Note: the PDK is modified. The flow below ran on ASAP7 with modified .lib files, in which the cells' delays, pin capacitances and power were randomly rescaled. The results are therefore not those of the original ASAP7. The other PDK files (.lef, .gds, wire RC) are unchanged.

## config.mk

```make
export PLATFORM = asap7
export DESIGN_NAME = spi_row_reader
export DESIGN_NICKNAME = d
export VERILOG_FILES = /design/src/rtl/spi_row_reader.sv
export SDC_FILE = /design/constraint.sdc
export NUM_CORES = 1
export LEC_CHECK = 0
export BUFFER_PORTS_ARGS = -buffer_cell BUFx4_ASAP7_75t_R
export CORE_MARGIN = 2
export CORE_UTILIZATION = 37
export CORNER = TC
export DETAILED_ROUTE_END_ITERATION = 8
export GPL_TIMING_DRIVEN = 0
export PLACE_DENSITY = 0.66
export SYNTH_ARGS = -nofsm -noshare
export SYNTH_HDL_FRONTEND = slang
export SYNTH_SLANG_ARGS = --single-unit
export TC_NLDM_LIB_FILES = /design/modified/asap7sc7p5t_AO_RVT_TT_nldm_211120.lib /design/modified/asap7sc7p5t_INVBUF_RVT_TT_nldm_220122.lib /design/modified/asap7sc7p5t_OA_RVT_TT_nldm_211120.lib /design/modified/asap7sc7p5t_SIMPLE_RVT_TT_nldm_211120.lib /design/modified/asap7sc7p5t_SEQ_RVT_TT_nldm_220123.lib
```

## constraint.sdc

```tcl
# times in ps, capacitances in fF
create_clock -name CLK -period 380 [get_ports CLK]
set_input_delay 76 -clock CLK [delete_from_list [all_inputs] [get_ports CLK]]
set_output_delay 76 -clock CLK [all_outputs]
set_load 2 [all_outputs]
```

## src/rtl/spi_row_reader.sv

```systemverilog
// spi_row_reader: SPI mode-0 master that reads one 16-bit word from a 13-bit row address
module spi_row_reader #(
  parameter int         CLK_DIV  = 4,
  parameter logic [7:0] CMD_READ = 8'h03
) (
  input  logic        CLK,
  input  logic        RST_N,
  input  logic        START,
  input  logic [12:0] ROW_READ,
  output logic [15:0] DATA_OUT,
  output logic        DATA_VALID,
  output logic        BUSY,
  output logic        SCLK,
  output logic        CS_N,
  output logic        MOSI,
  input  logic        MISO
);
  localparam logic [1:0] IDLE  = 2'd0;
  localparam logic [1:0] SETUP = 2'd1;
  localparam logic [1:0] SHIFT = 2'd2;
  localparam logic [1:0] HOLD  = 2'd3;
  localparam logic [7:0] DIV_LD = 8'(CLK_DIV - 1);
  logic [1:0]  state;
  logic [7:0]  div_cnt;
  logic [5:0]  bit_cnt;
  logic [39:0] sr;
  logic [15:0] rx;
  logic        tick;
  assign tick = div_cnt == 8'd0;
  // MOSI comes straight off the shift register MSB; the frame tail is zero so the data phase sends 0
  assign MOSI = sr[39];
  always_ff @(posedge CLK or negedge RST_N)
    if (!RST_N) begin
      state      <= IDLE;
      div_cnt    <= '0;
      bit_cnt    <= '0;
      sr         <= '0;
      rx         <= '0;
      DATA_OUT   <= '0;
      DATA_VALID <= 1'b0;
      BUSY       <= 1'b0;
      SCLK       <= 1'b0;
      CS_N       <= 1'b1;
    end else begin
      DATA_VALID <= 1'b0;
      case (state)
        IDLE: if (START) begin
          sr      <= {CMD_READ, 3'b000, ROW_READ, 16'h0000};
          CS_N    <= 1'b0;
          BUSY    <= 1'b1;
          div_cnt <= DIV_LD;
          bit_cnt <= '0;
          state   <= SETUP;
        end
        SETUP, SHIFT: if (!tick) div_cnt <= div_cnt - 8'd1;
        else begin
          div_cnt <= DIV_LD;
          if (!SCLK) begin
            SCLK    <= 1'b1;
            bit_cnt <= bit_cnt + 6'd1;
            state   <= SHIFT;
            if (bit_cnt >= 6'd24) rx <= {rx[14:0], MISO};
          end else begin
            SCLK <= 1'b0;
            sr   <= {sr[38:0], 1'b0};
            if (bit_cnt == 6'd40) begin
              state      <= HOLD;
              CS_N       <= 1'b1;
              DATA_OUT   <= rx;
              DATA_VALID <= 1'b1;
            end
          end
        end
        default: if (!tick) div_cnt <= div_cnt - 8'd1;
        else begin
          state <= IDLE;
          BUSY  <= 1'b0;
        end
      endcase
    end
endmodule

```

## asap7_excerpts/config.mk

```make
# From asap7/config.mk (excerpt)
# A value set with ?= is a default, which the design's own settings replace.
export DONT_USE_CELLS          = *x1p*_ASAP7* *xp*_ASAP7*
export DONT_USE_CELLS          += SDF* ICG*
export MIN_ROUTING_LAYER       ?= M2
export MIN_CLK_ROUTING_LAYER   ?= M4
export MAX_ROUTING_LAYER       ?= M7
```

## asap7_excerpts/tech.lef

```lef
# From asap7/lef/asap7_tech_1x_201209.lef (excerpt)
LAYER M2
  TYPE ROUTING ;
  DIRECTION HORIZONTAL ;
  WIDTH 0.018 ;
  PITCH 0.045 0.036 ;
END M2
LAYER M3
  TYPE ROUTING ;
  DIRECTION VERTICAL ;
  PITCH 0.036 ;
  WIDTH 0.018 ;
END M3
LAYER M4
  TYPE ROUTING ;
  DIRECTION HORIZONTAL ;
  PITCH 0.048 ;
  WIDTH 0.024 ;
END M4
LAYER M5
  TYPE ROUTING ;
  DIRECTION VERTICAL ;
  PITCH 0.048 ;
  WIDTH 0.024 ;
END M5
LAYER M6
  TYPE ROUTING ;
  DIRECTION HORIZONTAL ;
  PITCH 0.064 ;
  WIDTH 0.032 ;
END M6
LAYER M7
  TYPE ROUTING ;
  DIRECTION VERTICAL ;
  PITCH 0.064 ;
  WIDTH 0.032 ;
  TYPE ROUTING ;
  DIRECTION VERTICAL ;
END M7
# From asap7/lef/asap7sc7p5t_28_R_1x_220121a.lef (excerpt)
SITE asap7sc7p5t
  CLASS CORE ;
  SIZE 0.054 BY 0.270 ;
END asap7sc7p5t
```

## asap7_excerpts/setRC.tcl

```tcl
# From asap7/setRC.tcl (excerpt)
# kohm/um and fF/um, for estimates until the routed wires are extracted.
set_layer_rc -layer M2 -resistance 4.62311E-02 -capacitance 1.84542E-01
set_layer_rc -layer M3 -resistance 3.63251E-02 -capacitance 1.53955E-01
set_layer_rc -layer M4 -resistance 2.03083E-02 -capacitance 1.89434E-01
set_layer_rc -layer M5 -resistance 1.93005E-02 -capacitance 1.71593E-01
set_layer_rc -layer M6 -resistance 1.18619E-02 -capacitance 1.76146E-01
set_layer_rc -layer M7 -resistance 1.25311E-02 -capacitance 1.47030E-01
set_wire_rc -signal -resistance 3.23151E-02 -capacitance 1.73323E-01
set_wire_rc -clock -resistance 5.13971E-02 -capacitance 1.44549E-01
```

## asap7_excerpts/modified/cells.lib

```liberty
/* modified .lib (not the original values) */
/* An excerpt, not the whole library; the values are the modified ones that the flow read. It holds,
   for a selection of cell families, the type with the most total area after synthesis of run 1. It
   also covers part of the worst setup path after synthesis of run 1. Some of that path's arcs have
   their delay table, with only the index points near the path's slews and loads. The other tables
   are samples, cut to their first index points. All files have the units and conditions of the
   first. Everything else is left out. */
/* /design/modified/asap7sc7p5t_AO_RVT_TT_nldm_211120.lib (modified) */
library (asap7sc7p5t_AO_RVT_TT_nldm_211120) {
  delay_model : table_lookup;
  capacitive_load_unit (1,ff);
  leakage_power_unit : "1pW";
  time_unit : "1ps";
  voltage_unit : "1V";
  input_threshold_pct_fall : 50;
  input_threshold_pct_rise : 50;
  nom_voltage : 0.7;
  output_threshold_pct_fall : 50;
  output_threshold_pct_rise : 50;
  slew_lower_threshold_pct_fall : 10;
  slew_lower_threshold_pct_rise : 10;
  slew_upper_threshold_pct_fall : 90;
  slew_upper_threshold_pct_rise : 90;
  lu_table_template (delay_template_7x7_x1) {
    variable_1 : input_net_transition;
    variable_2 : total_output_net_capacitance;
  }
  cell (AO21x1_ASAP7_75t_R) {
    area : 0.08748;
    leakage_power () {
      value : 103.133;
    }
    pin (Y) {
      direction : output;
      function : "(A1 * A2) + (B)";
      timing () {
        related_pin : "A1";
        timing_sense : positive_unate;
        timing_type : combinational;
        cell_rise (delay_template_7x7_x1) {
          index_1 ("5, 10");
          index_2 ("0.72, 1.44");
          values ( \
            "17.1651, 20.5341", \
            "18.3056, 21.6731" \
          );
        }
      }
    }
    pin (A1) {
      direction : input;
      capacitance : 0.561585;
    }
    pin (A2) {
      direction : input;
      capacitance : 0.57572;
    }
    pin (B) {
      direction : input;
      capacitance : 0.576444;
    }
  }
}
/* /design/modified/asap7sc7p5t_INVBUF_RVT_TT_nldm_220122.lib (modified) */
library (asap7sc7p5t_INVBUF_RVT_TT_nldm_211120) {
  lu_table_template (delay_template_7x7_x1) {
    variable_1 : input_net_transition;
    variable_2 : total_output_net_capacitance;
  }
  cell (BUFx12f_ASAP7_75t_R) {
    area : 0.26244;
    pin (Y) {
      direction : output;
      function : "A";
      timing () {
        related_pin : "A";
        timing_sense : positive_unate;
        timing_type : combinational;
        cell_rise (delay_template_7x7_x1) {
          index_1 ("20, 40, 80, 160");
          index_2 ("5.76, 11.52, 23.04");
          values ( \
            "23.8289, 26.8658, 32.1813", \
            "29.5732, 32.6888, 38.1119", \
            "37.4684, 40.714, 46.178", \
            "47.8843, 51.4261, 57.1841" \
          );
        }
      }
    }
    pin (A) {
      direction : input;
      capacitance : 2.69431;
    }
  }
  cell (BUFx6f_ASAP7_75t_R) {
    area : 0.1458;
    leakage_power () {
      value : 384.716;
    }
    pin (Y) {
      direction : output;
      function : "A";
    }
    pin (A) {
      direction : input;
      capacitance : 1.3833;
    }
  }
  cell (INVx1_ASAP7_75t_R) {
    area : 0.04374;
    leakage_power () {
      value : 41.4386;
    }
    pin (Y) {
      direction : output;
      function : "!A";
      timing () {
        related_pin : "A";
        timing_sense : negative_unate;
        timing_type : combinational;
        cell_rise (delay_template_7x7_x1) {
          index_1 ("5, 10");
          index_2 ("0.72, 1.44");
          values ( \
            "9.73908, 13.8762", \
            "12.2661, 16.3784" \
          );
        }
      }
    }
    pin (A) {
      direction : input;
      capacitance : 0.68812;
    }
  }
}
/* /design/modified/asap7sc7p5t_OA_RVT_TT_nldm_211120.lib (modified) */
library (asap7sc7p5t_OA_RVT_TT_nldm_211120) {
  lu_table_template (delay_template_7x7_x1) {
    variable_1 : input_net_transition;
    variable_2 : total_output_net_capacitance;
  }
  power_lut_template (power_template_7x7_x1) {
    variable_1 : input_transition_time;
    variable_2 : total_output_net_capacitance;
  }
  cell (OA21x2_ASAP7_75t_R) {
    area : 0.10206;
    leakage_power () {
      value : 97.8021;
    }
    pin (Y) {
      direction : output;
      function : "(A1 * B) + (A2 * B)";
      timing () {
        related_pin : "A2";
        timing_sense : positive_unate;
        timing_type : combinational;
        cell_rise (delay_template_7x7_x1) {
          index_1 ("5, 10, 20, 40");
          index_2 ("1.44, 2.88");
          values ( \
            "27.0451, 31.8929", \
            "28.9857, 33.8352", \
            "33.1076, 38.0013", \
            "40.2044, 45.1653" \
          );
        }
      }
      internal_power () {
        related_pin : "B";
        when : "(!A1 * A2)";
        rise_power (power_template_7x7_x1) {
          index_1 ("5, 10");
          index_2 ("1.44, 2.88, 5.76");
          values ( \
            "0.240285, 0.251896, 0.263677", \
            "0.235162, 0.246424, 0.258506" \
          );
        }
      }
    }
    pin (A1) {
      direction : input;
      capacitance : 0.732183;
    }
    pin (A2) {
      direction : input;
      capacitance : 0.772056;
    }
    pin (B) {
      direction : input;
      capacitance : 0.755903;
    }
  }
}
/* /design/modified/asap7sc7p5t_SIMPLE_RVT_TT_nldm_211120.lib (modified) */
library (asap7sc7p5t_SIMPLE_RVT_TT_nldm_211120) {
  lu_table_template (delay_template_7x7_x1) {
    variable_1 : input_net_transition;
    variable_2 : total_output_net_capacitance;
  }
  power_lut_template (power_template_7x7_x1) {
    variable_1 : input_transition_time;
    variable_2 : total_output_net_capacitance;
  }
  cell (AND2x2_ASAP7_75t_R) {
    area : 0.08748;
    leakage_power () {
      value : 107.846;
    }
    pin (Y) {
      direction : output;
      function : "(A * B)";
    }
    pin (A) {
      direction : input;
      capacitance : 0.691156;
    }
    pin (B) {
      direction : input;
      capacitance : 0.75264;
    }
  }
  cell (AND5x2_ASAP7_75t_R) {
    area : 0.2916;
    pin (Y) {
      direction : output;
      function : "(A * B * C * D * E)";
      timing () {
        related_pin : "D";
        timing_sense : positive_unate;
        timing_type : combinational;
        cell_rise (delay_template_7x7_x1) {
          index_1 ("40, 80, 160");
          index_2 ("5.76, 11.52");
          values ( \
            "71.0267, 87.5652", \
            "77.7953, 94.6304", \
            "87.3499, 104.377" \
          );
        }
      }
    }
    pin (A) {
      direction : input;
      capacitance : 1.4263;
    }
    pin (B) {
      direction : input;
      capacitance : 1.35703;
    }
    pin (C) {
      direction : input;
      capacitance : 1.39828;
    }
    pin (D) {
      direction : input;
      capacitance : 1.35509;
    }
    pin (E) {
      direction : input;
      capacitance : 1.33696;
    }
  }
  cell (MAJx2_ASAP7_75t_R) {
    area : 0.13122;
    leakage_power () {
      value : 116.018;
    }
    pin (Y) {
      direction : output;
      function : "(A * B) + (A * C) + (B * C)";
      timing () {
        related_pin : "A";
        timing_sense : positive_unate;
        timing_type : combinational;
        cell_rise (delay_template_7x7_x1) {
          index_1 ("5, 10");
          index_2 ("1.44, 2.88, 5.76");
          values ( \
            "27.0401, 31.8382, 39.9852", \
            "28.8807, 33.6693, 41.8159" \
          );
        }
      }
    }
    pin (A) {
      direction : input;
      capacitance : 0.758975;
    }
    pin (B) {
      direction : input;
      capacitance : 1.43219;
    }
    pin (C) {
      direction : input;
      capacitance : 1.21794;
    }
  }
  cell (NAND2x1_ASAP7_75t_R) {
    area : 0.08748;
    leakage_power () {
      value : 76.6378;
    }
    pin (Y) {
      direction : output;
      function : "(!A) + (!B)";
      timing () {
        related_pin : "A";
        timing_sense : negative_unate;
        timing_type : combinational;
        cell_rise (delay_template_7x7_x1) {
          index_1 ("5, 10, 20");
          index_2 ("0.72, 1.44");
          values ( \
            "16.292, 20.9458", \
            "18.9852, 23.7918", \
            "24.7286, 29.4446" \
          );
        }
      }
    }
    pin (A) {
      direction : input;
      capacitance : 1.25753;
    }
    pin (B) {
      direction : input;
      capacitance : 1.25772;
    }
  }
  cell (NOR2x1_ASAP7_75t_R) {
    area : 0.08748;
    leakage_power () {
      value : 59.0852;
    }
    pin (Y) {
      direction : output;
      function : "(!A * !B)";
      timing () {
        related_pin : "A";
        timing_sense : negative_unate;
        timing_type : combinational;
        cell_rise (delay_template_7x7_x1) {
          index_1 ("5, 10");
          index_2 ("0.72, 1.44, 2.88");
          values ( \
            "9.02126, 11.7484, 17.1208", \
            "10.4828, 13.2314, 18.6318" \
          );
        }
      }
    }
    pin (A) {
      direction : input;
      capacitance : 1.01137;
    }
    pin (B) {
      direction : input;
      capacitance : 1.02735;
    }
  }
  cell (OR4x1_ASAP7_75t_R) {
    area : 0.10206;
    leakage_power () {
      value : 97.7096;
    }
    pin (Y) {
      direction : output;
      function : "(A) + (B) + (C) + (D)";
      timing () {
        related_pin : "A";
        timing_sense : positive_unate;
        timing_type : combinational;
        cell_rise (delay_template_7x7_x1) {
          index_1 ("5, 10");
          index_2 ("0.72, 1.44, 2.88");
          values ( \
            "16.8706, 20.7028, 27.9815", \
            "18.9892, 22.8032, 30.0888" \
          );
        }
      }
      internal_power () {
        related_pin : "D";
        rise_power (power_template_7x7_x1) {
          index_1 ("5, 10");
          index_2 ("0.72, 1.44");
          values ( \
            "0.102929, 0.107164", \
            "0.0996388, 0.103671" \
          );
        }
      }
    }
    pin (A) {
      direction : input;
      capacitance : 0.834645;
    }
    pin (B) {
      direction : input;
      capacitance : 0.772597;
    }
    pin (C) {
      direction : input;
      capacitance : 0.766888;
    }
    pin (D) {
      direction : input;
      capacitance : 0.794125;
    }
  }
  cell (TIEHIx1_ASAP7_75t_R) {
    area : 0.04374;
    leakage_power () {
      value : 0.832991;
    }
    pin (H) {
      direction : output;
      function : "1";
    }
  }
  cell (XNOR2x2_ASAP7_75t_R) {
    area : 0.16038;
    leakage_power () {
      value : 151.384;
    }
    pin (Y) {
      direction : output;
      function : "(A * B) + (!A * !B)";
      timing () {
        related_pin : "A";
        timing_sense : positive_unate;
        timing_type : combinational;
        when : "B";
        cell_rise (delay_template_7x7_x1) {
          index_1 ("5, 10");
          index_2 ("1.44, 2.88, 5.76");
          values ( \
            "19.4394, 22.72, 28.354", \
            "20.4643, 23.7446, 29.3796" \
          );
        }
      }
    }
    pin (A) {
      direction : input;
      capacitance : 1.05047;
    }
    pin (B) {
      direction : input;
      capacitance : 1.01558;
    }
  }
}
/* /design/modified/asap7sc7p5t_SEQ_RVT_TT_nldm_220123.lib (modified) */
library (asap7sc7p5t_SEQ_RVT_TT_nldm_220123) {
  lu_table_template (delay_template_7x7) {
    variable_1 : input_net_transition;
    variable_2 : total_output_net_capacitance;
  }
  power_lut_template (passive_power_template_7x1) {
    variable_1 : input_transition_time;
  }
  cell (DFFASRHQNx1_ASAP7_75t_R) {
    area : 0.37908;
    leakage_power () {
      value : 279.898;
    }
    pin (QN) {
      direction : output;
      function : "IQN";
      timing () {
        related_pin : "CLK";
        timing_sense : non_unate;
        timing_type : rising_edge;
        cell_rise (delay_template_7x7) {
          index_1 ("5, 10, 20");
          index_2 ("2.88, 5.76, 11.52");
          values ( \
            "98.8024, 120.245, 157.148", \
            "101.43, 122.874, 159.778", \
            "106.543, 127.979, 164.914" \
          );
        }
      }
    }
    pin (CLK) {
      direction : input;
      capacitance : 0.518447;
      internal_power () {
        when : "(!D * !RESETN * !SETN * !QN)";
        rise_power (passive_power_template_7x1) {
          index_1 ("5, 10");
          values ( \
            "0.253663, 0.250903" \
          );
        }
      }
    }
    pin (D) {
      direction : input;
      capacitance : 0.62908;
    }
    pin (RESETN) {
      direction : input;
      capacitance : 0.828565;
    }
    pin (SETN) {
      direction : input;
      capacitance : 1.20898;
    }
    ff (IQN,IQNN) {
      clear : "!SETN";
      clocked_on : "CLK";
      next_state : "!D";
      preset : "!RESETN";
    }
  }
}
```

(results with the modified .lib)
# Use of the excerpt's cells after synthesis of run 1
[synth_cell_usage]
columns = ["lib_cell", "count", "total_area_um2"]
rows = [
  ["DFFASRHQNx1", 76, 28.810],
  ["OA21x2", 52, 5.307],
  ["OR4x1", 31, 3.164],
  ["INVx1", 64, 2.799],
  ["AO21x1", 31, 2.712],
  ["AND2x2", 16, 1.400],
  ["AND5x2", 4, 1.166],
  ["NOR2x1", 11, 0.962],
  ["BUFx6f", 6, 0.875],
  ["NAND2x1", 8, 0.700],
  ["XNOR2x2", 2, 0.321],
  ["BUFx12f", 1, 0.262],
  ["MAJx2", 1, 0.131],
  ["TIEHIx1", 1, 0.044],
  ["types not in the excerpt (24)", 88, 10.308],
  ["all cells", 392, 58.962],
]

# Cell delays on the worst setup path before layout of run 1
# No wires, ideal clock.
[synth_launch]
path_type = "flip-flop to flip-flop"
launch_clock_arrival_ps = 0.0
[synth_arcs]
columns = ["lib_cell", "pins", "edges", "input_slew_ps", "fanout", "output_load_fF", "arc_delay_ps", "out_arrival_ps"]
rows = [
  ["DFFASRHQNx1", "CLK -> QN", "rise -> rise", 0.0, 6, 5.71, 117.2, 117.2],
  ["AND4x2", "B -> Y", "rise -> rise", 95.5, 4, 4.53, 77.4, 194.6],
  ["AND5x2", "D -> Y", "rise -> rise", 40.4, 8, 9.74, 82.5, 277.1],
  ["BUFx12f", "A -> Y", "rise -> rise", 66.0, 10, 7.92, 35.9, 313.0],
  ["OA31x2", "A2 -> Y", "rise -> rise", 15.3, 1, 0.77, 35.9, 348.9],
  ["OA21x2", "A2 -> Y", "rise -> rise", 15.4, 1, 0.63, 28.4, 377.3],
]
[synth_path_end]
arrival_ps = 377.3
required_time_ps = 347.0
setup_slack_ps = -30.3

(results with the modified .lib)
==> results of run 1 <==
-- registers in the layout, summed over array words and instances, names as in the netlist --
name        cells
BUSY            1
CS_N            1
DATA_OUT       16
DATA_VALID      1
SCLK            1
bit_cnt         6
div_cnt         8
rx             16
sr             24
state           2
-- routing by layer --
layer	up-vias	share of wire (%)	GRT usage (%)
M2	2355	41	11.8
M1	1603	-	-
M7	-	0	0
M6	0	0	0
M4	26	7.0	2.12
M3	163	51	10.3
M5	0	1.5	1.04
-- cell usage after synthesis (2+ instances only) --
library cell,instances
AND2x2,16
AOI21x1,5
XNOR2x2,2
INVx1,64
AO32x1,5
OR3x1,9
DFFASRHQNx1,76
OAI21x1,2
AND5x2,4
NAND2x2,2
OR2x2,2
NAND2x1,8
BUFx4f,2
AND4x2,4
OA21x2,52
OAI22x1,15
BUFx6f,6
XOR2x2,2
NAND3x2,2
NOR2x1,11
AND3x1,11
OA211x2,3
BUFx3,6
BUFx2,9
OR4x1,31
AO21x1,31
-- metrics by stage --
stage / setup WS (ps) / area [µm²] / util (%) / setup TNS [ps]
6_report: -8.77 / 75.0 / 48.2 / -78.3
5_1_grt: -16.6 / 75.0 / 48.2 / -242
4_1_cts: -12.3 / 74.3 / 47.7 / -116
3_5_place_dp: -46.2 / 69.2 / 44.5 / -1499
3_3_place_gp: -44.0 / 69.2 / 44.5 / -1372
2_1_floorplan: -25.1 / 62.7 / - / -398
-- report_power, final --
group / total (W) / internal (W) / switching [W]
Combinational: 0.000920 / 0.000486 / 0.000434
Sequential: 0.000388 / 0.000335 / 0.0000539
Clock: 0.000163 / 0.0000659 / 0.0000971
-- logic make-up (layout without fill, tap and decap cells) --
group / Yosys count / count (layout)
AND/OR/NAND/NOR: 105 / 105
flip-flops: 76 / 76
XOR/XNOR: 4 / 4
buffers and inverters: 90 / 187
adder cells (fa/ha/maj): 1 / 1
other: 1 / 76
AO/OA/AOI/OAI: 115 / 115
-- worst reg2reg max path, stage delays in order, from the launching register on --
cell and delay, ps:
DFFASRHQNx1 113, AND4x2 69, AND5x2 81, BUFx12f 37
OA31x2 36, OA21x2 29
-- worst min path at each step --
stage,startpoint,to,slack [ps]
global route,RST_N,DATA_OUT[8]$_DFFE_PN0P_,8
global placement,sr[28]$_DFFE_PN0P_,sr[29]$_DFFE_PN0P_,90
floorplan,RST_N,CS_N$_DFFE_PN1P_,35
finish,RST_N,DATA_OUT[9]$_DFFE_PN0P_,12
CTS,ROW_READ[0],sr[16]$_DFFE_PN0P_,14
detailed placement,sr[28]$_DFFE_PN0P_,sr[29]$_DFFE_PN0P_,91
-- area by class of cell --
| class | instances | area [µm²] |
|---|---|---|
| Inverter | 65 | 2.89 |
| Sequential cell | 76 | 28.8 |
| Clock inverter | 5 | 0.437 |
| Multi-Input combinational cell | 225 | 24.9 |
| Buffer | 25 | 3.02 |
| Timing Repair Buffer | 81 | 7.81 |
| Tap cell | 92 | 2.68 |
| Fill cell | 804 | 80.6 |
| Clock buffer | 11 | 1.17 |
| Tie cell | 76 | 3.32 |
-- what timing repair did --
item | CTS | global route
pin swaps | 12 | 10
setup buffers | 35 | 7
resized for setup | 2 | 6
cloned | 2 | 0
setup endpoints to repair | 67 | 48
==> impl_metrics.csv, run 1 <==
group,metric,value,unit
detailed_routing,routed-wl-m3,581,µm
sta,layout_setup_ws,-8.77,ps
outcome,outcome,"finished with violations",
yosys,yosysTopAreaCellShare,48.9,%
detailed_routing,dr.pass1.iters,4,
yosys,synth-seq-area-share,48.9,%
yosys,yosys_warnings,1,
worst_setup_path,crit_chain,"AND4x2, AND5x2, BUFx12f, OA31x2, OA21x2",
yosys,synth_area,59.0,µm²
floorplan,initial_core_util,37.9,%
power,ir_drop,0.00463,V
worst_setup_path,crit_arrival,445,ps
cts,htree_levels,3,
power,power_density,19600,nW/µm²
worst_setup_path,required,437,ps
worst_setup_path,cp_num_buf_inv,1,
yosys,dominantRegCellSynth,"DFFASRHQNx1",
sta,drv_slew,0,
floorplan,rows,46,
global_routing,grt_pass1_vias,3880,
detailed_routing,drtAntennaViolNets,0,
yosys,synth_comb_area_leader,"compound AO/OA/AOI/OAI gates",
cts,cts_hold_buf,0,
outcome,violations,"negative setup slack",
cts,path_clk_slew,31,ps
cts,root_buffer,"BUFx4",
detailed_routing,drc_errors,0,
worst_setup_path,cp-start-kind,"register",
placed_design,dp_hpwl,756,µm
sta,worst_pin_slew,270,ps
yosys,synth_xor_area_share,1.09,%
cts,cts_buffer_depth,2,
worst_setup_path,end_kind,"register",
yosys,synth_top_area_cell,"DFFASRHQNx1",
layout,area_delta_synth_final,27.2,%
worst_setup_path,cp.depth,5,
cts,numCtsBuffers,9,
worst_setup_path,path_delay_family,"simple AND/OR/NAND/NOR gates",
floorplan,die_y,16.6,µm
placed_design,dp_cells,596,
worst_setup_path,r2r_cells,5,
detailed_routing,num_vias,4147,
floorplan,dieArea,276,µm²
layout,final_nets,576,
placed_design,place_congestion,0.559,
global_routing,track_usage,5.21,%
worst_setup_path,cp_slowest_stage_delay,113,ps
worst_setup_path,critPathCapture,"CS_N$_DFFE_PN1P_",
detailed_routing,drt-initial-drc-count,68,
yosys,netlist_instances,392,
sta,finalSetupViolCount,17,
sta,period_share,102,%
sta,maxSlewHeadroom,15.7,%
worst_setup_path,critPathLaunch,"div_cnt[4]$_DFFE_PN0P_",
cts,clock-sinks,76,
detailed_routing,drt-m2-wl,466,µm
floorplan,io_pins,38,
cts,cts_tree,"done",
detailed_routing,drt-total-wl,1150,µm
sta,rsz0062_at_grt,"true",
cts,clock_latency,81,ps
detailed_routing,wl_m4,80,µm
power,p_total,0.00147,W
worst_setup_path,rr_endpoint,"CS_N$_DFFE_PN1P_",
worst_hold_path,hp-class,"input port to async pin",
yosys,ys_ff_latch,76,
layout,instances_no_fill,656,
yosys,yosys.area_share.adder,0.223,%
worst_setup_path,crit_type,"register to register",
worst_setup_path,crit_slowest_cell,"DFFASRHQNx1",
global_routing,grt_pass1_wl,1910,µm
layout,layout_common_cells,"DFFASRHQNx1 (76), TIEHIx1 (76), INVx1 (63)",
floorplan,core,156,µm²
sta,fin_skew,5.51,ps
worst_setup_path,reg2reg_slack,-9,ps
worst_setup_path,cp_max_fo,6,
detailed_routing,vias_per_cell,6.32,
sta,finalCriticalPeriod,389,ps
run,maxCapViolCount,0,
detailed_routing,wl_per_cell,1.75,µm
sta,max_freq,2.57,GHz
sta,hold_ws,11.8,ps
power,leakage,51.3,nW
layout,diodes,0,
placed_design,port-buffer-count,37,
yosys,avgSynthCellArea,0.150,µm²
global_routing,grt.overflow.total,0,
global_routing,grt_max_degree,77,
worst_setup_path,r2r_start,"div_cnt[4]$_DFFE_PN0P_",
sta,hold_violations,0,
yosys,yosys-top-cells-area,"DFFASRHQNx1 (49%), OA21x2 (9.0%), OR4x1 (5.4%), INVx1 (4.7%), AO21x1 (4.6%)",
floorplan,chipWidth,16.6,µm
yosys,synth_compound_area_share,20.9,%
yosys,yosys.area_share.simple,19.4,%
yosys,async_flop_share,100,%
layout,layout-drive-gt1-share,39.0,%
yosys,synth.distinct_cells,38,
Note: power is estimated with default switching activity, not from simulation.
==> run 2: changes to the inputs <==
Settings changed: CAP_MARGIN set to 10, CORE_UTILIZATION 37 to 54, PLACE_DENSITY 0.66 to 0.86.
(results with the modified .lib)
==> run 2 against run 1 <==
The run ends with negative hold slack, negative setup slack unresolved. Power grew 0.83%. Routed wire length grew 2.1%. Combinational power grew 3.5%. Die area shrank 24%. First-iteration DRC count grew 32%. Sequential power is essentially flat. Sequential share of layout area shrank 0.63 points. Utilization grew 23 points. Fmax shrank 1.9%. Global-route usage grew 1.4 points. Clock-buffer cell count is the same. Largest power group unchanged. Highest routed layer unchanged.
==> impl_metrics.csv, run 2 (synthesis gave the netlist of run 1 again) <==
group,metric,value,unit
sta,drv_slew,0,
global_routing,grt_pass1_wl,1860,µm
cts,cts_buffer_depth,2,
global_routing,track_usage,6.60,%
floorplan,initial_core_util,55.4,%
layout,final_nets,590,
power,ir_drop,0.00706,V
layout,max_flop_register,"sr",
global_routing,grt.overflow.total,0,
placed_design,port-buffer-count,37,
worst_setup_path,cp_max_fo,5,
power,leakage,55.5,nW
worst_setup_path,required,434,ps
power,power.internal,0.000889,W
power,switching_share,40.1,%
worst_hold_path,hp-class,"input port to async pin",
run,maxCapViolCount,0,
outcome,violations,"negative hold slack, negative setup slack",
sta,rsz0062_at_grt,"true",
sta,period_share,104,%
detailed_routing,num_vias,4308,
cts,htree_levels,3,
detailed_routing,drtAntennaViolNets,0,
sta,layout_setup_ws,-16.2,ps
layout,diodes,0,
placed_design,dpl_cell_area,68.7,µm²
worst_setup_path,cp_num_buf_inv,2,
detailed_routing,wl_m4,106,µm
cts,clock_latency,85,ps
detailed_routing,drt-m2-wl,418,µm
floorplan,die_y,14.4,µm
cts,path_clk_slew,49,ps
global_routing,grt_pass1_vias,3884,
detailed_routing,drt-initial-drc-count,90,
floorplan,rows,38,
power,p_comb_share,64.2,%
sta,hold_ws,-2.44,ps
power,power_frac_seq,26.2,%
floorplan,dieArea,209,µm²
cts,root_buffer,"BUFx2",
floorplan,io_pins,38,
floorplan,core,106,µm²
sta,max_freq,2.52,GHz
worst_setup_path,r2r_cells,6,
power,p_clk_share,9.6,%
detailed_routing,drc_errors,0,
detailed_routing,wl_per_cell,1.79,µm
cts,clock-sinks,76,
outcome,outcome,"finished with violations",
worst_setup_path,crit_slowest_cell,"DFFASRHQNx1",
floorplan,chipWidth,14.4,µm
worst_setup_path,crit_chain,"AND4x2, AND5x2, BUFx6f, OR3x1, BUFx3, OAI22x1",
layout,layout_common_cells,"DFFASRHQNx1 (76), TIEHIx1 (76), INVx1 (63)",
detailed_routing,drt-total-wl,1170,µm
sta,finalSetupViolCount,49,
placed_design,place_congestion,0.522,
sta,worst_pin_slew,259,ps
sta,fin_skew,9.48,ps
worst_setup_path,cp-start-kind,"register",
worst_setup_path,path_delay_family,"simple AND/OR/NAND/NOR gates",
layout,largest_reg_flops,24,
power,power_density,19400,nW/µm²
cts,cts_tree,"done",
sta,maxSlewHeadroom,18.9,%
worst_setup_path,crit_arrival,450,ps
global_routing,grt_max_degree,77,
placed_design,dp_hpwl,770,µm
worst_setup_path,crit_type,"register to register",
worst_setup_path,end_kind,"register",
detailed_routing,vias_per_cell,6.59,
detailed_routing,routed-wl-m3,620,µm
layout,reg_top3,"sr: 24 flops, DATA_OUT: 16 flops, rx: 16 flops",
power,switching_power,0.000595,W
worst_setup_path,r2r_start,"div_cnt[3]$_DFFE_PN0P_",
worst_setup_path,critPathLaunch,"div_cnt[3]$_DFFE_PN0P_",
layout,layout-drive-gt1-share,40.5,%
worst_setup_path,cp.depth,6,
cts,numCtsBuffers,9,
detailed_routing,dr.pass1.iters,4,
sta,hold_violations,1,
sta,finalCriticalPeriod,396,ps
layout,finish.instance_area,76.3,µm²
worst_setup_path,cp_slowest_stage_delay,126,ps
layout,final_util,71.7,%
layout,area_delta_synth_final,29.4,%
## run 2: cell types whose count changed in the layout (fill, tap and decap cells not counted), sizes merged
cell / change
BUF: +14
## run 2: power by group through the flow
stage | Clock (W) | Combinational, W | Sequential (W)
after floorplan | 0 | 0.000708 | 0.000406
after global placement | 0 | 0.000797 | 0.000411
after detailed placement | 0 | 0.000809 | 0.000414
after CTS | 0.000143 | 0.000892 | 0.000389
after global routing | 0.000152 | 0.000985 | 0.000393
final | 0.000143 | 0.000952 | 0.000389
## run 2: repair_timing
item,CTS,global route
hold endpoints to repair,0,1
gates cloned,3,4
gates resized for setup,10,14
setup buffers,32,18
endpoints found under the setup margin,67,59
hold buffers,0,1
pin swaps,14,8
## run 2: worst paths after layout
check	end	slack [ps]
min reg2reg	sr[29]$_DFFE_PN0P_	80
max reg2reg	sr[31]$_DFFE_PN0P_	-16
max in group asynchronous	CS_N$_DFFE_PN1P_	220
min	DATA_OUT[7]$_DFFE_PN0P_	-2
min in group CLK	sr[16]$_DFFE_PN0P_	11
max	sr[31]$_DFFE_PN0P_	-16
## run 2: area by class of cell
| class | count | area [µm²] |
|---|---|---|
| Fill cell | 483 | 30.1 |
| Sequential cell | 76 | 28.8 |
| Multi-Input combinational cell | 225 | 24.9 |
| Timing Repair Buffer | 95 | 9.67 |
| Tie cell | 76 | 3.32 |
| Buffer | 25 | 3.13 |
| Inverter | 65 | 2.89 |
| Tap cell | 76 | 2.22 |
| Clock buffer | 11 | 0.933 |
| Clock inverter | 5 | 0.423 |
## run 2: metrics by stage
stage / cells / setup WS [ps] / total power (W) / hold WS (ps) / TNS [ps]
2_1_floorplan: 467 / -25.1 / 0.00111 / 35.5 / -398
3_3_place_gp: 580 / -43.7 / 0.00121 / 89.2 / -1198
3_5_place_dp: 580 / -45.9 / 0.00122 / 89.7 / -1405
4_1_cts: 631 / -16.8 / 0.00142 / 4.01 / -302
5_1_grt: 654 / -23.4 / 0.00153 / 1.23 / -791
6_report: 654 / -16.2 / 0.00148 / -2.44 / -373
## run 2: per-layer routing
layer / global-route usage (%) / part of all wire (%) / vias up
M7: 0 / 0 / -
M6: 0 / 0 / 0
M5: 2.01 / 2.1 / 0
M4: 1.57 / 9.1 / 29
M3: 13.7 / 53 / 256
M2: 14.9 / 36 / 2393
M1: - / - / 1630
==> run 3: changes to the inputs <==
Settings changed: MAX_ROUTING_LAYER set to M5.
(results with the modified .lib)
==> run 3 against run 2 <==
The run ends with negative setup slack unresolved. Die area unchanged. Worst setup slack improved by 0.14 ps. Clock skew decreased by 0.80 ps. Register-to-register slack about the same. Fmax about the same. Final area increased by 0.25%. Non-clock buffer count increased by 2. Via count increased by 0.63%.
==> impl_metrics.csv, run 3 (synthesis gave the netlist of run 1 again) <==
group,metric,value,unit
worst_setup_path,reg2reg_slack,-16,ps
detailed_routing,drt-m2-wl,416,µm
placed_design,port-buffer-count,37,
layout,layout_common_cells,"DFFASRHQNx1 (76), TIEHIx1 (76), INVx1 (63)",
run,maxCapViolCount,0,
layout,instances_no_fill,656,
cts,path_clk_slew,51,ps
detailed_routing,wl_per_cell,1.78,µm
floorplan,chipWidth,14.4,µm
layout,final_util,71.9,%
layout,diodes,0,
global_routing,track_usage,8.61,%
global_routing,grt_pass1_vias,3910,
floorplan,core,106,µm²
detailed_routing,dr.pass1.iters,4,
global_routing,grt.overflow.total,0,
detailed_routing,routed-wl-m3,608,µm
sta,rsz0062_at_grt,"true",
cts,cts_tree,"done",
layout,reg_top3,"sr: 24 flops, DATA_OUT: 16 flops, rx: 16 flops",
detailed_routing,top_layer,"M5",
cts,clock_latency,85,ps
sta,worst_pin_slew,249,ps
detailed_routing,drc_errors,0,
worst_setup_path,end_kind,"register",
floorplan,die_y,14.4,µm
worst_setup_path,crit_arrival,451,ps
worst_hold_path,hp-class,"input port to register",
layout,max_flop_register,"sr",
cts,clock-sinks,76,
layout,layout-drive-gt1-share,40.9,%
worst_setup_path,required,434,ps
cts,cts_buffer_depth,2,
detailed_routing,drtAntennaViolNets,0,
layout,largest_reg_flops,24,
floorplan,io_pins,38,
sta,finalSetupViolCount,47,
layout,area_delta_synth_final,29.7,%
worst_setup_path,crit_type,"register to register",
detailed_routing,wl_m4,116,µm
sta,finalCriticalPeriod,396,ps
cts,htree_levels,3,
worst_setup_path,cp-start-kind,"register",
placed_design,dp_hpwl,770,µm
sta,max_freq,2.52,GHz
sta,fin_skew,8.68,ps
power,leakage,55.7,nW
detailed_routing,num_vias,4335,
sta,layout_setup_ws,-16.1,ps
detailed_routing,vias_per_cell,6.61,
sta,drv_slew,0,
sta,hold_violations,0,
power,ir_drop,0.00710,V
power,power_density,19400,nW/µm²
cts,root_buffer,"BUFx2",
placed_design,place_ws,-46.0,ps
detailed_routing,drt-total-wl,1170,µm
outcome,violations,"negative setup slack",
worst_setup_path,cp_max_fo,5,
sta,period_share,104,%
detailed_routing,drt-initial-drc-count,91,
layout,fillers,479,
global_routing,grt_max_degree,77,
floorplan,rows,38,
outcome,outcome,"finished with violations",
placed_design,dp_cells,580,
floorplan,initial_core_util,55.4,%
placed_design,place_congestion,0.577,
global_routing,grt_pass1_wl,1850,µm
layout,final_nets,592,
sta,maxSlewHeadroom,22.2,%
cts,numCtsBuffers,9,
floorplan,dieArea,209,µm²
[run 3: worst max-delay path: stages, from the launching register on]
cell         delay [ps]
DFFASRHQNx1         126
AND4x2               53
AND5x2               49
BUFx6f               32
OR3x1                45
BUFx3                38
OAI22x1              22
[run 3: layout make-up]
cell class	count	area (µm²)	share of cell area (%)
plain buffers	25	3.21	4.19
flip-flops and latches	76	28.8	37.7
clock inverters	5	0.423	0.553
well taps	76	2.22	2.90
tie cells	76	3.32	4.35
multi-input cells	225	25.0	32.6
inverters	65	2.89	3.78
repair buffers	97	9.71	12.7
clock buffers	11	0.933	1.22
[run 3: power breakdown]
part	total [W]	internal [W]	leakage [nW]	switching, W
sequential	0.000388	0.000333	12.1	0.0000547
clock	0.000143	0.0000487	1.32	0.0000943
combinational	0.000955	0.000509	42.3	0.000446
total	0.00149	0.000891	55.7	0.000595
[run 3: worst paths after layout]
check | start | endpoint | cells past startpoint
max | div_cnt[3]$_DFFE_PN0P_ | sr[31]$_DFFE_PN0P_ | 6
min | START | sr[16]$_DFFE_PN0P_ | 2
max reg2reg | div_cnt[3]$_DFFE_PN0P_ | sr[31]$_DFFE_PN0P_ | 6
min reg2reg | sr[28]$_DFFE_PN0P_ | sr[29]$_DFFE_PN0P_ | 1
max in group asynchronous | RST_N | CS_N$_DFFE_PN1P_ | 2
min in group asynchronous | RST_N | DATA_OUT[7]$_DFFE_PN0P_ | 2
[run 3: metal layers]
layer	vias up	GRT usage, %
M1	1634	-
M2	2412	14.8
M3	260	13.6
M4	29	1.72
M5	0	2.06
M6	0	-
M7	-	-
[run 3: metrics by stage]
| step | hold WS, ps | area [µm²] | TNS [ps] | total power (W) |
|---|---|---|---|---|
| floorplan | 35.5 | 62.7 | -398 | 0.00111 |
| global placement | 89.2 | 68.7 | -1202 | 0.00121 |
| detailed placement | 89.7 | 68.7 | -1409 | 0.00122 |
| CTS | 3.99 | 73.5 | -320 | 0.00142 |
| global route | 2.37 | 76.5 | -699 | 0.00153 |
| finish | 12.0 | 76.5 | -311 | 0.00149 |
[run 3: what timing repair did]
action	CTS	global route
endpoints found under the hold margin	0	3
setup buffers	31	20
resized for setup	10	19
hold buffers	0	2
setup endpoints to repair	67	59
gates cloned	3	4
pin swaps	13	11
